===== src/rtl/fsm_mem_init_gen.sv =====
// Memory-initialisation sequencer: writes DEPTH pattern words to addresses 0..DEPTH-1 with an optional gap.
// Optional abort input is enabled by defining FSM_MEM_INIT_ABORT_EN.
module fsm_mem_init_gen #(
    parameter int ADDR_W = 8,
    parameter int DATA_W = 8,
    parameter int DEPTH  = 256,
    parameter int WR_GAP = 0
) (
    input  logic              CLOCK_50,
    input  logic              rst,
`ifdef FSM_MEM_INIT_ABORT_EN
    input  logic              abort,
`endif
    input  logic              In_Start,
    input  logic [1:0]        mode,
    input  logic [DATA_W-1:0] fill_value,
    output logic [ADDR_W-1:0] Address,
    output logic [DATA_W-1:0] Data,
    output logic              wren,
    output logic              busy,
    output logic              Init_Finish
);

    localparam int GAP_W = (WR_GAP > 1) ? $clog2(WR_GAP + 1) : 1;
    localparam logic [ADDR_W-1:0] LAST = ADDR_W'(DEPTH - 1);

    typedef enum logic [1:0] {S_IDLE, S_WRITE, S_GAP, S_DONE} state_t;

    state_t            state, state_n;
    logic [ADDR_W-1:0] addr_n;
    logic [DATA_W-1:0] data_n;
    logic [GAP_W-1:0]  gap_cnt, gap_n;
    logic [1:0]        mode_q, mode_n;
    logic [DATA_W-1:0] fill_q, fill_n;
    logic              wren_n, busy_n, fin_n;
    logic              abort_i;

`ifdef FSM_MEM_INIT_ABORT_EN
    assign abort_i = abort;
`else
    assign abort_i = 1'b0;
`endif

    function automatic logic [DATA_W-1:0] pattern(input logic [1:0] m,
                                                  input logic [DATA_W-1:0] f,
                                                  input logic [ADDR_W-1:0] a);
        logic [31:0]       a32;
        logic [DATA_W-1:0] a_d;
        a32 = 32'(a);
        a_d = DATA_W'(a32);
        case (m)
            2'b00:   pattern = a_d;
            2'b01:   pattern = f;
            2'b10:   pattern = DATA_W'(32'(DEPTH - 1) - a32);
            default: pattern = a_d ^ f;
        endcase
    endfunction

    always_comb begin
        state_n = state;
        addr_n  = Address;
        data_n  = Data;
        gap_n   = gap_cnt;
        mode_n  = mode_q;
        fill_n  = fill_q;
        wren_n  = 1'b0;
        case (state)
            S_IDLE: begin
                if (In_Start) begin
                    // first word uses the live inputs; the latched copies take over afterwards
                    mode_n  = mode;
                    fill_n  = fill_value;
                    addr_n  = '0;
                    data_n  = pattern(mode, fill_value, '0);
                    wren_n  = 1'b1;
                    state_n = S_WRITE;
                end
            end
            S_WRITE: begin
                if (abort_i) begin
                    state_n = S_IDLE;
                end else if (Address == LAST) begin
                    state_n = S_DONE;
                end else if (WR_GAP == 0) begin
                    addr_n = Address + 1'b1;
                    data_n = pattern(mode_q, fill_q, addr_n);
                    wren_n = 1'b1;
                end else begin
                    gap_n   = GAP_W'(WR_GAP);
                    state_n = S_GAP;
                end
            end
            S_GAP: begin
                if (abort_i) begin
                    state_n = S_IDLE;
                end else if (gap_cnt == GAP_W'(1)) begin
                    addr_n  = Address + 1'b1;
                    data_n  = pattern(mode_q, fill_q, addr_n);
                    wren_n  = 1'b1;
                    state_n = S_WRITE;
                end else begin
                    gap_n = gap_cnt - 1'b1;
                end
            end
            S_DONE: begin
                if (!In_Start) state_n = S_IDLE;
            end
            default: state_n = S_IDLE;
        endcase
        busy_n = (state_n == S_WRITE) || (state_n == S_GAP);
        fin_n  = (state_n == S_DONE);
    end

    always_ff @(posedge CLOCK_50 or posedge rst) begin
        if (rst) begin
            state       <= S_IDLE;
            Address     <= '0;
            Data        <= '0;
            wren        <= 1'b0;
            busy        <= 1'b0;
            Init_Finish <= 1'b0;
            gap_cnt     <= '0;
            mode_q      <= '0;
            fill_q      <= '0;
        end else begin
            state       <= state_n;
            Address     <= addr_n;
            Data        <= data_n;
            wren        <= wren_n;
            busy        <= busy_n;
            Init_Finish <= fin_n;
            gap_cnt     <= gap_n;
            mode_q      <= mode_n;
            fill_q      <= fill_n;
        end
    end

endmodule


===== config.mk =====
export PLATFORM = asap7
export DESIGN_NAME = fsm_mem_init_gen
export DESIGN_NICKNAME = d
export VERILOG_FILES = /design/src/rtl/fsm_mem_init_gen.sv
export SDC_FILE = /design/constraint.sdc
export NUM_CORES = 1
export LEC_CHECK = 0
export ABC_AREA = 1
export BUFFER_PORTS_ARGS = -buffer_cell BUFx2_ASAP7_75t_R
export CAP_MARGIN = 0
export CORE_ASPECT_RATIO = 0.5
export CORE_MARGIN = 1.5
export CORE_UTILIZATION = 38
export CORNER = TC
export DETAILED_ROUTE_END_ITERATION = 12
export SYNTH_ARGS = -nofsm -noshare
export SYNTH_HDL_FRONTEND = slang
export SYNTH_SLANG_ARGS = --single-unit

===== constraint.sdc =====
# times in ps, capacitances in fF
create_clock -name CLOCK_50 -period 260 [get_ports CLOCK_50]
set_input_delay 0 -clock CLOCK_50 [delete_from_list [all_inputs] [get_ports CLOCK_50]]
set_output_delay 0 -clock CLOCK_50 [all_outputs]
set_load 5 [all_outputs]

===== asap7_excerpts/config.mk =====
# Some lines of asap7/config.mk
# A value set with ?= is a default, which the design's own settings replace.
export DONT_USE_CELLS          = *x1p*_ASAP7* *xp*_ASAP7*
export DONT_USE_CELLS          += SDF* ICG*
export IO_PLACER_H             ?= M4
export IO_PLACER_V             ?= M5
export MIN_ROUTING_LAYER       ?= M2
export MIN_CLK_ROUTING_LAYER   ?= M4
export MAX_ROUTING_LAYER       ?= M7

===== asap7_excerpts/tech.lef =====
# Some lines of asap7/lef/asap7_tech_1x_201209.lef
LAYER M1
  TYPE ROUTING ;
  DIRECTION VERTICAL ;
  PITCH 0.036 ;
  WIDTH 0.018 ;
END M1
LAYER M2
  TYPE ROUTING ;
  DIRECTION HORIZONTAL ;
  WIDTH 0.018 ;
  PITCH 0.045 0.036 ;
END M2
LAYER M3
  TYPE ROUTING ;
  DIRECTION VERTICAL ;
  PITCH 0.036 ;
  WIDTH 0.018 ;
END M3
LAYER M4
  TYPE ROUTING ;
  DIRECTION HORIZONTAL ;
  PITCH 0.048 ;
  WIDTH 0.024 ;
END M4
LAYER M5
  TYPE ROUTING ;
  DIRECTION VERTICAL ;
  PITCH 0.048 ;
  WIDTH 0.024 ;
END M5
LAYER M6
  TYPE ROUTING ;
  DIRECTION HORIZONTAL ;
  PITCH 0.064 ;
  WIDTH 0.032 ;
END M6
LAYER M7
  TYPE ROUTING ;
  DIRECTION VERTICAL ;
  PITCH 0.064 ;
  WIDTH 0.032 ;
  TYPE ROUTING ;
  DIRECTION VERTICAL ;
END M7
# Some lines of asap7/lef/asap7sc7p5t_28_R_1x_220121a.lef
SITE asap7sc7p5t
  CLASS CORE ;
  SIZE 0.054 BY 0.270 ;
END asap7sc7p5t

===== asap7_excerpts/setRC.tcl =====
# Some lines of asap7/setRC.tcl
# Resistance in kohm and capacitance in fF, per um of wire. Final timing uses extracted values instead.
set_layer_rc -layer M2 -resistance 4.62311E-02 -capacitance 1.84542E-01
set_layer_rc -layer M3 -resistance 3.63251E-02 -capacitance 1.53955E-01
set_layer_rc -layer M4 -resistance 2.03083E-02 -capacitance 1.89434E-01
set_layer_rc -layer M5 -resistance 1.93005E-02 -capacitance 1.71593E-01
set_layer_rc -layer M6 -resistance 1.18619E-02 -capacitance 1.76146E-01
set_layer_rc -layer M7 -resistance 1.25311E-02 -capacitance 1.47030E-01
set_wire_rc -signal -resistance 3.23151E-02 -capacitance 1.73323E-01
set_wire_rc -clock -resistance 5.13971E-02 -capacitance 1.44549E-01

===== asap7_excerpts/cells.lib =====
/* Parts of the Liberty data used for synthesis and timing (excerpt, values as in the source). It
   holds, for a selection of cell families, the type with the most total area after synthesis of the
   first run. It also covers part of the worst setup path after synthesis of the first run. Delay
   tables are given for some arcs of that path. The other tables are samples, cut to their first
   index points. All files have the units and conditions of the first. Everything else is left out.
   */
/* asap7/lib/NLDM/asap7sc7p5t_AO_RVT_TT_nldm_211120.lib.gz */
library (asap7sc7p5t_AO_RVT_TT_nldm_211120) {
  delay_model : table_lookup;
  capacitive_load_unit (1,ff);
  leakage_power_unit : "1pW";
  time_unit : "1ps";
  voltage_unit : "1V";
  nom_temperature : 25;
  nom_voltage : 0.7;
  operating_conditions (PVT_0P7V_25C) {
    process : 1;
    temperature : 25;
    voltage : 0.7;
  }
  power_lut_template (power_template_7x7_x1) {
    variable_1 : input_transition_time;
    variable_2 : total_output_net_capacitance;
  }
  cell (AOI21x1_ASAP7_75t_R) {
    area : 0.11664;
    leakage_power () {
      value : 126.959;
    }
    pin (Y) {
      direction : output;
      function : "(!A1 * !B) + (!A2 * !B)";
      max_capacitance : 23.04;
      internal_power () {
        related_pin : "B";
        when : "(!A1 * !A2)";
        rise_power (power_template_7x7_x1) {
          index_1 ("5, 10");
          index_2 ("0.36, 0.72");
          values ( \
            "0.253657, 0.257604", \
            "0.247912, 0.252821" \
          );
        }
      }
    }
    pin (A1) {
      direction : input;
      capacitance : 1.11252;
      rise_capacitance : 1.09883;
      fall_capacitance : 1.11252;
    }
    pin (A2) {
      direction : input;
      capacitance : 0.963289;
      rise_capacitance : 0.963289;
      fall_capacitance : 0.962465;
    }
    pin (B) {
      direction : input;
      capacitance : 1.13437;
      rise_capacitance : 1.13437;
      fall_capacitance : 1.1324;
    }
  }
}
/* asap7/lib/NLDM/asap7sc7p5t_INVBUF_RVT_TT_nldm_220122.lib.gz */
library (asap7sc7p5t_INVBUF_RVT_TT_nldm_211120) {
  lu_table_template (delay_template_7x7_x1) {
    variable_1 : input_net_transition;
    variable_2 : total_output_net_capacitance;
  }
  cell (BUFx12f_ASAP7_75t_R) {
    area : 0.26244;
    pin (Y) {
      direction : output;
      function : "A";
      max_capacitance : 368.64;
      timing () {
        related_pin : "A";
        timing_sense : positive_unate;
        timing_type : combinational;
        cell_fall (delay_template_7x7_x1) {
          index_1 ("5, 10, 20, 40, 80, 160, 320");
          index_2 ("5.76, 11.52, 23.04, 46.08, 92.16, 184.32, 368.64");
          values ( \
            "16.2531, 18.6136, 22.5512, 29.5339, 42.7988, 68.9533, 121.104", \
            "18.1214, 20.4883, 24.4453, 31.4325, 44.7167, 70.8636, 122.995", \
            "21.6225, 23.9807, 27.9103, 34.9016, 48.1752, 74.3416, 126.496", \
            "27.5888, 30.0249, 34.0631, 41.1239, 54.4568, 80.5981, 132.747", \
            "35.7581, 38.3931, 42.6129, 49.87, 63.2443, 89.4197, 141.538", \
            "46.9161, 49.8208, 54.4359, 61.9201, 75.4442, 101.596, 153.748", \
            "62.2664, 65.6266, 70.7808, 78.7848, 92.6449, 118.666, 170.649" \
          );
        }
      }
    }
    pin (A) {
      direction : input;
      capacitance : 2.34288;
      rise_capacitance : 2.34288;
      fall_capacitance : 2.34141;
    }
  }
  cell (INVx1_ASAP7_75t_R) {
    area : 0.04374;
    leakage_power () {
      value : 51.1588;
    }
    pin (Y) {
      direction : output;
      function : "!A";
      max_capacitance : 46.08;
    }
    pin (A) {
      direction : input;
      capacitance : 0.619928;
      rise_capacitance : 0.619928;
      fall_capacitance : 0.619647;
    }
  }
}
/* asap7/lib/NLDM/asap7sc7p5t_SEQ_RVT_TT_nldm_220123.lib */
library (asap7sc7p5t_SEQ_RVT_TT_nldm_220123) {
  power_lut_template (passive_power_template_7x1) {
    variable_1 : input_transition_time;
  }
  cell (DFFASRHQNx1_ASAP7_75t_R) {
    area : 0.37908;
    leakage_power () {
      value : 288.555;
    }
    pin (QN) {
      direction : output;
      function : "IQN";
      max_capacitance : 46.08;
    }
    pin (CLK) {
      direction : input;
      capacitance : 0.462899;
      rise_capacitance : 0.462899;
      fall_capacitance : 0.461096;
      internal_power () {
        when : "(!D * !RESETN * !SETN * !QN)";
        rise_power (passive_power_template_7x1) {
          index_1 ("5, 10");
          values ( \
            "0.267014, 0.264108" \
          );
        }
      }
    }
    pin (D) {
      direction : input;
      capacitance : 0.561679;
      rise_capacitance : 0.561679;
      fall_capacitance : 0.558755;
    }
    pin (RESETN) {
      direction : input;
      capacitance : 0.73979;
      rise_capacitance : 0.73979;
      fall_capacitance : 0.737324;
    }
    pin (SETN) {
      direction : input;
      capacitance : 1.07945;
      rise_capacitance : 1.07724;
      fall_capacitance : 1.07945;
    }
    ff (IQN,IQNN) {
      clear : "!SETN";
      clocked_on : "CLK";
      next_state : "!D";
      preset : "!RESETN";
    }
  }
}
/* asap7/lib/NLDM/asap7sc7p5t_SIMPLE_RVT_TT_nldm_211120.lib.gz */
library (asap7sc7p5t_SIMPLE_RVT_TT_nldm_211120) {
  lu_table_template (delay_template_7x7_x1) {
    variable_1 : input_net_transition;
    variable_2 : total_output_net_capacitance;
  }
  cell (NAND2x1_ASAP7_75t_R) {
    area : 0.08748;
    leakage_power () {
      value : 91.2355;
    }
    pin (Y) {
      direction : output;
      function : "(!A) + (!B)";
      max_capacitance : 46.08;
    }
    pin (A) {
      direction : input;
      capacitance : 0.990183;
      rise_capacitance : 0.990183;
      fall_capacitance : 0.953971;
    }
    pin (B) {
      direction : input;
      capacitance : 0.990331;
      rise_capacitance : 0.988843;
      fall_capacitance : 0.990331;
    }
  }
  cell (NOR2x2_ASAP7_75t_R) {
    area : 0.1458;
    pin (Y) {
      direction : output;
      function : "(!A * !B)";
      max_capacitance : 92.16;
      timing () {
        related_pin : "A";
        timing_sense : negative_unate;
        timing_type : combinational;
        cell_fall (delay_template_7x7_x1) {
          index_1 ("5, 10, 20, 40, 80, 160, 320");
          index_2 ("1.44, 2.88, 5.76, 11.52, 23.04, 46.08, 92.16");
          values ( \
            "8.76278, 11.2455, 16.0231, 25.4734, 44.2764, 81.7924, 156.787", \
            "10.4477, 12.9059, 17.7242, 27.2258, 45.9804, 83.4659, 158.431", \
            "13.5865, 16.426, 21.2654, 30.7164, 49.3939, 86.9304, 161.945", \
            "18.053, 21.9103, 27.9938, 37.7915, 56.8479, 94.0475, 168.771", \
            "24.284, 29.2631, 37.7358, 50.7992, 71.1425, 108.77, 183.167", \
            "32.8852, 39.7277, 51.1371, 69.0059, 96.1744, 137.75, 212.391", \
            "44.9719, 53.9471, 69.1675, 93.7369, 130.099, 186.405, 269.296" \
          );
        }
      }
    }
    pin (A) {
      direction : input;
      capacitance : 1.93079;
      rise_capacitance : 1.86264;
      fall_capacitance : 1.93079;
    }
    pin (B) {
      direction : input;
      capacitance : 2.05083;
      rise_capacitance : 2.05083;
      fall_capacitance : 2.04352;
    }
  }
}

== After elaboration in Yosys (flattened, before gate mapping) ==
Cells that the tools add are included.
Storage, ports and cells
  word-level logic and storage cells: 53
  bits of input ports: 13
  flip-flop bits (word level): 32
  output and inout bits: 19
Cells by class
  reductions and logical operators: 7
  equality and inequality tests: 13
  muxes and demuxes: 20
  add/subtract/negate cells: 3
  bitwise operators: 1
Operators with widths (count)
  8-bit case mux with 3 select lines: 3
  8-bit two-way mux: 6
  8-bit case mux with 2 select lines: 1
  2-bit equality test (second input constant): 6
  8-bit by 1-bit adder with 8-bit output (second input constant): 1
  8-bit equality test (second input constant): 1
  2-bit two-way mux: 4
  2-bit case mux with 4 select lines: 1
  8-bit subtractor (first input constant): 1
  8-bit bitwise XOR: 1
  2-bit by 1-bit equality test with 1-bit output (second input constant): 3
  2-bit logical NOT: 3
  2-bit inequality test (second input constant): 3
  1-bit two-way mux: 4
  4-bit AND reduction: 1
  1-bit case mux with 3 select lines: 1
  3-bit nonzero test: 1
  2-bit AND reduction: 1
  1-bit logical OR: 1
  1-bit subtractor (second input constant): 1

== Longest topological paths before layout ==
Gate-level depths: netlist of the first run.
  depth in word-level cells: 5
  gate-level depth with buffers: 10
  gate-level depth less buffers: 9

== Worst setup path after synthesis of the first run ==
OpenSTA, ideal clock, no wires.
  kind: register -> register
  start point: register Address[0]
  end point: register Data[7]
  buffers on the path: 1
  cell stages (with the launch flop): 9
  clock period less this slack: 279.4 ps
  setup time: 22.1 ps
  required time: 237.9 ps
  path slack: -19.4 ps
  data arrival time: 257.3 ps
  cells stage by stage: DFFASRHQNx1 > NOR2x2 > NAND2x2 > NOR2x2 > AOI21x1 > NAND2x2 > BUFx12f > AND2x4 > AOI21x1
Between the ends
  cells in the longest elaborated chain, start to end: 5
  elaborated cells between the ends (all ways): 10
  those cells by class: add/sub (2); eq/ne (2); mux (4); bitwise (1); reduce/logical (1)
RTL lines
  start: declaration: RTL line 17  | output logic [ADDR_W-1:0] Address,
  start signal: assignment: RTL line 127  | Address <= addr_n;
  8-bit by 1-bit adder with 8-bit output: RTL line 85, 97
  8-bit subtractor or 8-bit bitwise XOR (tied branches): RTL line 54, 55
  8-bit case mux with 3 select lines: RTL line 51  | case (m)
  8-bit two-way mux, on equally long branches: RTL line 96, 82
  8-bit case mux with 3 select lines: RTL line 67  | case (state)
  end signal: assignment: RTL line 128  | Data <= data_n;
  end: declaration: RTL line 18  | output logic [DATA_W-1:0] Data,
Several ways; a longest one is shown, not always the timed one. The select of a mux whose other input is x is not followed.
A chain may end at the register's enable or synchronous reset.

== Worst setup path after layout of the first run ==
  start point: register Address[0]
  end point: register Data[6]
The elaborated chain is that of the path after synthesis.

== Cells and area after synthesis of the first run, for the excerpt's cell types ==
Instances and area
  DFFASRHQNx1: count 32, area of all instances 12.131 um^2
  AOI21x1: count 20, area of all instances 2.333 um^2
  NAND2x1: count 25, area of all instances 2.187 um^2
  INVx1: count 37, area of all instances 1.618 um^2
  NOR2x2: count 4, area of all instances 0.583 um^2
  BUFx12f: count 1, area of all instances 0.262 um^2
  types not in the excerpt (23): count 110, area of all instances 11.868 um^2
  total: count 229, area of all instances 30.982 um^2

== Cell delays on the worst setup path before layout of the first run ==
OpenSTA, ideal clock, no wires.
Start of the path
  kind: register -> register
  launch clock arrival: 0.0 ps
Arcs
  DFFASRHQNx1: arc CLK->QN, edges rise->rise, slew at the input 0.0 ps, fanout 5, load capacitance 4.86 fF, cell delay 73.0 ps, output arrival 73.0 ps
  NOR2x2: arc A->Y, edges rise->fall, slew at the input 55.8 ps, fanout 4, load capacitance 5.21 fF, cell delay 30.5 ps, output arrival 103.5 ps
  NAND2x2: arc B->Y, edges fall->rise, slew at the input 32.7 ps, fanout 3, load capacitance 3.81 fF, cell delay 22.8 ps, output arrival 126.3 ps
  NOR2x2: arc A->Y, edges rise->fall, slew at the input 26.1 ps, fanout 2, load capacitance 1.73 fF, cell delay 15.6 ps, output arrival 141.9 ps
  AOI21x1: arc A1->Y, edges fall->rise, slew at the input 15.3 ps, fanout 5, load capacitance 5.25 fF, cell delay 30.4 ps, output arrival 172.3 ps
  NAND2x2: arc B->Y, edges rise->fall, slew at the input 51.6 ps, fanout 8, load capacitance 7.27 fF, cell delay 28.1 ps, output arrival 200.4 ps
  BUFx12f: arc A->Y, edges fall->fall, slew at the input 34.8 ps, fanout 10, load capacitance 9.81 fF, cell delay 27.7 ps, output arrival 228.1 ps
  AND2x4: arc B->Y, edges fall->fall, slew at the input 12.0 ps, fanout 1, load capacitance 1.13 fF, cell delay 18.8 ps, output arrival 246.9 ps
  AOI21x1: arc B->Y, edges fall->rise, slew at the input 7.4 ps, fanout 1, load capacitance 0.56 fF, cell delay 10.3 ps, output arrival 257.3 ps
At the end point
  data arrival time: 257.3 ps
  required time: 237.9 ps
  path slack: -19.4 ps

==> results of run 1 <==
## cell usage after synthesis
library cell,number,area [sq um]
BUFx3,1,0.08748
AND4x1,1,0.1021
INVx8,1,0.1458
NOR2x2,4,0.5832
AOI22x1,2,0.2916
INVx2,2,0.1166
OAI22x1,8,1.166
NAND2x1,25,2.187
BUFx12f,1,0.2624
AND3x1,4,0.3499
NAND2x2,3,0.4374
BUFx2,4,0.2916
INVx3,1,0.07290
AO21x1,10,0.8748
TIEHIx1,1,0.04374
NAND3x1,6,0.9623
OR2x2,1,0.08748
AOI21x1,20,2.333
OR3x1,2,0.1750
XOR2x2,8,1.283
NOR2x1,13,1.137
AND2x2,17,1.487
INVx1,37,1.618
AO22x1,1,0.1312
DFFASRHQNx1,32,12.13
BUFx4f,1,0.1166
AND2x4,1,0.1458
OAI21x1,8,0.9331
OA21x2,14,1.429
## registers in the layout, summed over array words and instances, names as in the netlist, 2 cells and up
signal   count
Address      8
Data         8
fill_q       8
mode_q       2
state        2
## timing repair
| action | CTS | global route |
|---|---|---|
| hold endpoints to repair | 49 | 0 |
| gates resized for setup | 3 | 3 |
| hold buffers | 22 | 0 |
| setup endpoints to repair | 14 | 15 |
| cloned | 1 | 0 |
| setup buffers | 3 | 2 |
| pin swaps | 0 | 7 |
## metal layers
layer | vias up | global-route usage (%)
M7 | - | 0
M6 | 0 | 0
M5 | 0 | 1.357
M4 | 21 | 1.598
M3 | 132 | 10.24
M2 | 1289 | 14.09
M1 | 919 | -
## final cells by class
class                      instances  area, sq um  area share (%)
clock buffer                       8       0.8311           2.046
inverter                          41        2.012           4.953
tap                               46        1.341           3.302
multi-input combinational        148        16.21           39.91
timing repair buffer              82        6.692           16.48
tie                               32        1.400           3.446
sequential                        32        12.13           29.86
## cells by family after synthesis
family	share of synthesized area, %
AOI/OAI and AO/OA	23.11
xor gates and xnor gates	4.141
buffers and inverters	8.753
DFF	39.15
other	0.1412
and+or+nand+nor	24.71
## worst max-delay path, stage by stage (launching register included)
cell and delay [ps]:
DFFASRHQNx1 69, NOR2x2 27, NAND2x2 22, NOR2x2 16, AOI21x1 21, NAND2x2 21
BUFx6f 26, AND2x2 22, AOI21x1 12
## power by group through the flow
| stage | registers (uW) | clock network [uW] | logic, uW |
|---|---|---|---|
| finish | 122 | 103 | 54.4 |
| global placement | 125 | 0 | 48.7 |
| detailed placement | 125 | 0 | 49.0 |
| global route | 123 | 109 | 57.4 |
| floorplan | 125 | 0 | 37.4 |
| CTS | 122 | 106 | 54.6 |
## through the flow
step	utilization, %	setup WS [ps]
after CTS	50.99	0.2813
final	51.33	1.832
after floorplan	-	-14.07
after global routing	51.33	-4.275
after detailed placement	47.38	-5.674
after global placement	47.38	-0.8963
## worst min path at each step
stage | end | slack (ps) | depth (start not counted) | start
3_5_place_dp | fill_q[7] | 29 | 2 | fill_value[7]
2_1_floorplan | fill_q[2] | 11 | 1 | fill_value[2]
4_1_cts | fill_q[7] | 1 | 4 | fill_value[7]
5_1_grt | fill_q[7] | 2 | 4 | fill_value[7]
6_report | fill_q[4] | 3 | 4 | fill_value[4]
3_3_place_gp | fill_q[7] | 29 | 2 | fill_value[7]
==> results.toml, run 1 <==
[timing]
fin_skew_ps = 2.954
tns_ps = 0
worst_slew_pin_slew_ps = 109.4
fmax_mhz = 3873
rsz0062_at_grt = "true"
fin_hold_ws_ps = 2.559
max_slew_margin_pct = 65.80
finalMaxSlewViolations = 0
final_hold_viol_count = 0
post-route-period-util_pct = 99.30
fin_crit_ps = 258.2
setup_viol = 0

[synth]
yosys_warnings = 1
syn_inst = 229
synth-seq-cells = 32
synth_area_per_cell_sq_um = 0.1353
synthesis.area_sq_um = 30.98
ys_types = 29
ys_seq_area_share_pct = 39.15

[routing]
vias = 2361
drtIter0Drc = 20
routedWlPerCell_um = 1.686
wl_m3_um = 291
dr.max_layer_used = "M5"
wl_um = 656
drt-pass1-iter-count = 2
drc = 0
via_per_inst = 6.069
wl_m4_um = 62
drt-m2-wl_um = 284
ant_nets = 0

[flow_run]
max-cap-violations = 0

[critical_path]
path_class = "reg2reg"
cp-start-kind = "flip-flop"
cp-end-kind = "flip-flop"
reg2regPathDepth = 8
crit_start = "Address[0]"
reg2reg_slack_ps = 2
crit_end = "Data[6]"
critical_path_required_ps = 297
critPathMaxFanout = 7
r2r_end = "Data[6]"
arrival_ps = 295
r2r-start = "Address[0]"

[power]
p_sw_uw = 82.58
pwr-share-clk_pct = 36.9
power_density_mw_per_mm2 = 6894
vdd.ir_drop.worst_mv = 2.848
leakage_uw = 0.03719
sequentialPowerShare_pct = 43.7
p_total_uw = 280.0
power.internal_uw = 197.4
p_comb_share_pct = 19.4
p_sw_share_pct = 29.49

[layout]
diodes = 0
fillers = 432
drive_gt1_share_pct = 42.86
syn_to_final_growth_pct = 31.10
layoutNonFillerInstCount = 389
final_common_cell = "BUFx2"
nets = 355
finalInstanceArea_sq_um = 40.62
layout_common_cells = "55 x BUFx2, 34 x INVx1, 32 x DFFASRHQNx1, 32 x TIEHIx1, 24 x BUFx3"

[grt]
grt_max_degree = 33
grt_first_pass_wirelength_mm = 1.067
grt-ovfl-total = 0
grt.total_usage_pct = 5.595
grt_pass1_vias = 2250

[floorplan]
die-area_sq_um = 148.0
start_util_pct = 39.15
io_pins = 32
fp-row-count = 23
die_h_um = 9.385
die_w_um = 15.77
fp.coreArea_sq_um = 79.14

[clock_tree]
cts.sinks = 32
cts_buffers = 5
cts_tree = "done"
clkLatencyLatePin_ps = 54
htreeDepth = 2
root_buffer = "BUFx4"
clockBufferDepth = 2
clk_pin_slew_ps = 20

[placed_design]
io_buffers = 31
hpwl_um = 496.8
place_area_sq_um = 37.50
placed_cells = 353
place_congestion = 0.5244

[status]
outcome = "finished, final reports clean"

[min_path]
hp-class = "in2reg"
(Power assumes the default switching activity.)
==> run 2, diff against run 1 <==
- BUFFER_PORTS_ARGS: -buffer_cell BUFx2_ASAP7_75t_R -> default
- CORE_MARGIN: 1.5 -> default
- DONT_BUFFER_PORTS: default -> 1
==> results.toml, run 2 (same netlist as run 1, synthesis figures left out) <==
[power]
pwr-share-clk_pct = 37.6
leakage_uw = 0.03638
p_sw_share_pct = 29.72
p_comb_share_pct = 18.2
p_sw_uw = 82.38
p_total_uw = 277.2
power.internal_uw = 194.8
vdd.ir_drop.worst_mv = 3.141
sequentialPowerShare_pct = 44.2
power_density_mw_per_mm2 = 6970

[timing]
fin_crit_ps = 259.6
setup_viol = 0
final_hold_viol_count = 0
worst_slew_pin_slew_ps = 144.5
post-route-period-util_pct = 99.84
fmax_mhz = 3852
fin_skew_ps = 3.385
max_slew_margin_pct = 54.83
finalMaxSlewViolations = 0
rsz0062_at_grt = "true"

[floorplan]
io_pins = 32
fp-row-count = 23
die_w_um = 14.77
die-area_sq_um = 123.8
die_h_um = 8.385
fp.coreArea_sq_um = 78.80
start_util_pct = 39.32

[routing]
drtIter0Drc = 41
wl_m3_um = 278
ant_nets = 0
via_per_inst = 6.056
wl_um = 627
drt-pass1-iter-count = 3
routedWlPerCell_um = 1.663
drt-m2-wl_um = 281
drc = 0
vias = 2283
wl_m4_um = 51

[layout]
drive_gt1_share_pct = 40.18
syn_to_final_growth_pct = 28.37
fillers = 432
layoutNonFillerInstCount = 377
diodes = 0
nets = 343
final_common_cell = "BUFx2"
layout_common_cells = "37 x BUFx2, 35 x INVx1, 32 x DFFASRHQNx1, 32 x TIEHIx1, 31 x BUFx3"
reg_top3 = "Address x8, Data x8, fill_q x8"

[critical_path]
path_buf_inv = 2
cp-start-kind = "flip-flop"
arrival_ps = 296
critical-path-top-delay-family = "simple AND/OR/NAND/NOR gates"
cp_slowest_cell = "DFFASRHQNx1"
cp-end-kind = "flip-flop"
path_class = "reg2reg"
cp_common_cell = "AOI21x1"
critPathMaxFanout = 4
critical_path_required_ps = 296
critPathMaxStageDelay_ps = 74
crit_chain = "INVx2 -> AND3x1 -> OR2x2 -> AOI21x1 -> NAND2x2 -> BUFx4f -> AOI21x1 -> AOI21x1"

[grt]
grt_max_degree = 33
grt.total_usage_pct = 6.762
grt-ovfl-total = 0
grt_pass1_vias = 2159
grt_first_pass_wirelength_mm = 1.039

[status]
outcome = "finished, final reports clean"

[placed_design]
io_buffers = 0
placed_cells = 331
place_congestion = 0.5366
hpwl_um = 478.1

[clock_tree]
cts_buffers = 5
clkLatencyLatePin_ps = 55
cts.sinks = 32
htreeDepth = 2
cts_tree = "done"
clk_pin_slew_ps = 21
root_buffer = "BUFx4"
clockBufferDepth = 2

[min_path]
hp-class = "in2reg"

[flow_run]
max-cap-violations = 0
-- run 2: area by class of cell --
type / count / area (sq um) / area share [%]
sequential: 32 / 12.13 / 30.50
multi-input combinational: 148 / 16.27 / 40.91
tap: 46 / 1.341 / 3.372
timing repair buffer: 70 / 5.817 / 14.63
inverter: 41 / 1.983 / 4.985
clock buffer: 8 / 0.8311 / 2.089
tie: 32 / 1.400 / 3.519
-- run 2: power by group through the flow --
stage	Clock (uW)	Combinational (uW)	Sequential, uW
global route	111	53.2	123
global placement	0	40.7	125
CTS	106	50.6	122
detailed placement	0	40.9	126
floorplan	0	37.4	125
finish	104	50.4	123
-- run 2: worst min-delay path: cells and delay by family --
kind            cells  cell delay, ps
buf+inv             4              51
compound gates      1              20
-- run 2: metrics by stage --
step	setup WS (ps)	hold slack (ps)	TNS, ps	instance area, sq um	util [%]
6_report	0.4246	1.292	0	39.77	50.47
5_1_grt	-9.696	0.04972	-61.55	39.77	50.47
2_1_floorplan	-14.07	10.67	-63.40	32.35	-
4_1_cts	-0.8111	0.6220	-1.290	39.60	50.25
3_5_place_dp	-6.585	11.01	-46.84	35.91	45.57
3_3_place_gp	-4.206	10.86	-21.85	35.91	45.57
-- run 2: final timing paths --
path | from | to | slack, ps | depth (start not counted)
worst min-delay path | In_Start | state[0] | 1 | 5
worst min register to register | gap_cnt | gap_cnt | 57 | 1
min in group asynchronous | rst | wren | 21 | 5
max in group asynchronous | rst | fill_q[4] | 205 | 5
worst max-delay path | state[1] | Data[3] | 0.4 | 8
worst max register to register | state[1] | Data[3] | 0.4 | 8
-- run 2: what timing repair did --
item,CTS,global route
pin swaps,6,1
hold buffers,35,0
cloned,1,0
endpoints found under the setup margin,13,8
setup buffers,1,1
resized for setup,4,2
endpoints found under the hold margin,53,0
-- run 2: layer usage --
layer  up-vias  global-route usage, %  share of wire [%]
M5           0                  1.627                2.4
M4          22                  2.102                8.1
M7           -                      0                  0
M3         111                  12.48                 44
M2        1255                  16.94                 45
M1         895                      -                  -
M6           0                      0                  0
==> run 3, diff against run 2 <==
- CORE_ASPECT_RATIO: 0.5 -> 2
- CTS_CLUSTER_SIZE: default -> 14
==> results.toml, run 3 (same netlist as run 1, synthesis figures left out) <==
[status]
outcome = "finished, final reports clean"

[floorplan]
die-area_sq_um = 123.8
start_util_pct = 39.48
die_h_um = 14.77
io_pins = 32
fp-row-count = 46
fp.coreArea_sq_um = 78.47
die_w_um = 8.384

[layout]
syn_to_final_growth_pct = 33.64
multi_input_area_sq_um = 16.27
fillers = 459
diodes = 0
reg_top3 = "Address x8, Data x8, fill_q x8"
layout_common_cells = "36 x BUFx2, 35 x BUFx3, 34 x INVx1, 32 x DFFASRHQNx1, 32 x TIEHIx1"
nets = 349
regArea_sq_um = 12.13
drive_gt1_share_pct = 41.62
final_common_cell = "BUFx2"

[placed_design]
dp_slack_ps = -3.106
hpwl_um = 485.2
io_buffers = 0
place_congestion = 0.4983

[routing]
vias = 2181
wl_m4_um = 29
wl_m3_um = 362
drt-m2-wl_um = 197
ant_nets = 0
drtIter0Drc = 26
drt-pass1-iter-count = 2
wl_um = 612
via_per_inst = 5.120
drc = 0
routedWlPerCell_um = 1.437

[critical_path]
path_class = "reg2reg"
cp-start-kind = "flip-flop"
crit_chain = "INVx2 -> AND3x1 -> OR2x2 -> AOI21x1 -> NAND2x2 -> BUFx6f -> NOR2x1 -> AOI21x1"
cp_slowest_cell = "DFFASRHQNx1"
cp_common_cell = "AOI21x1"
critical_path_required_ps = 297
critical-path-top-delay-family = "simple AND/OR/NAND/NOR gates"
critPathMaxStageDelay_ps = 71
path_buf_inv = 2
critPathMaxFanout = 7
arrival_ps = 293
cp-end-kind = "flip-flop"

[clock_tree]
clk_pin_slew_ps = 19
cts_buffers = 5
root_buffer = "BUFx4"
cts.sinks = 32
clkLatencyLatePin_ps = 53
clockBufferDepth = 2
htreeDepth = 2
cts_tree = "done"

[timing]
rsz0062_at_grt = "true"
finalMaxSlewViolations = 0
max_slew_margin_pct = 76.85
final_hold_viol_count = 0
fmax_mhz = 3902
fin_crit_ps = 256.3
fin_ws_ps = 3.747
post-route-period-util_pct = 98.56
tns_ps = 0
worst_slew_pin_slew_ps = 74.08
fin_skew_ps = 2.484
setup_viol = 0

[grt]
grt_max_degree = 21
grt_pass1_vias = 2268
grt.total_usage_pct = 6.687
grt_first_pass_wirelength_mm = 1.020
grt-ovfl-total = 0

[power]
vdd.ir_drop.worst_mv = 1.546
power_density_mw_per_mm2 = 6105
leakage_uw = 0.03728

[flow_run]
max-cap-violations = 0

[min_path]
hp-class = "in2reg"
[run 3: cell count changes in the layout (fill, tap and decap cells not counted), sizes merged]
cell	delta
BUF	+3
[run 3: metal layers]
metal | track usage, % | up-vias | share of wire [%]
M4 | 1.885 | 23 | 4.7
M7 | 0 | - | 0
M2 | 11.39 | 1189 | 32
M3 | 16.18 | 65 | 59
M6 | 0 | 0 | 0
M1 | - | 904 | -
M5 | 2.570 | 0 | 3.9
[run 3: report_power, final]
part / total [uW] / leakage, uW / internal (uW) / switching [uW]
combinational: 51.1 / 0.0308 / 21.7 / 29.4
sequential: 123 / 0.00584 / 119 / 3.98
clock: 79.0 / 0.000597 / 34.9 / 44.1
[run 3: metrics by stage]
stage	cell area, sq um	std cells	util, %	total power (uW)	hold WS, ps
5_1_grt	41.41	426	52.77	262.4	1.623
3_5_place_dp	37.31	377	47.55	166.9	10.93
2_1_floorplan	32.35	260	-	162.3	10.67
4_1_cts	40.63	420	51.78	254.7	1.014
6_report	41.41	426	52.77	252.8	2.773
3_3_place_gp	37.31	377	47.55	166.5	10.83
[run 3: repair_timing]
item | in CTS | in global routing
hold buffers | 36 | 0
setup endpoints to repair | 5 | 15
setup buffers | 2 | 5
cloned | 0 | 1
resized for setup | 1 | 7
pin swaps | 2 | 0
hold endpoints to repair | 37 | 0
[run 3: area by class of cell]
type                            instances  area share (%)
Clock buffer                            5           1.232
Timing Repair Buffer                   76           15.49
Tap cell                               92           6.479
Tie cell                               32           3.380
Multi-Input combinational cell        148           39.30
Inverter                               41           4.824
Sequential cell                        32           29.30
[run 3: worst paths after layout]
path                                from         to  slack, ps  cells after the start
max in group asynchronous            rst  fill_q[5]        219                      5
setup reg to reg                state[1]    Data[7]          4                      8
min in group asynchronous            rst   state[1]          6                      5
hold / removal             fill_value[7]  fill_q[7]          3                      4
setup / recovery                state[1]    Data[7]          4                      8
hold reg to reg                  gap_cnt    gap_cnt         56                      1
[run 3: worst min-delay path, delay by kind of cell]
kind / cells / cell delay, ps
AO/OA/AOI/OAI: 1 / 22
buffers and inverters: 3 / 49
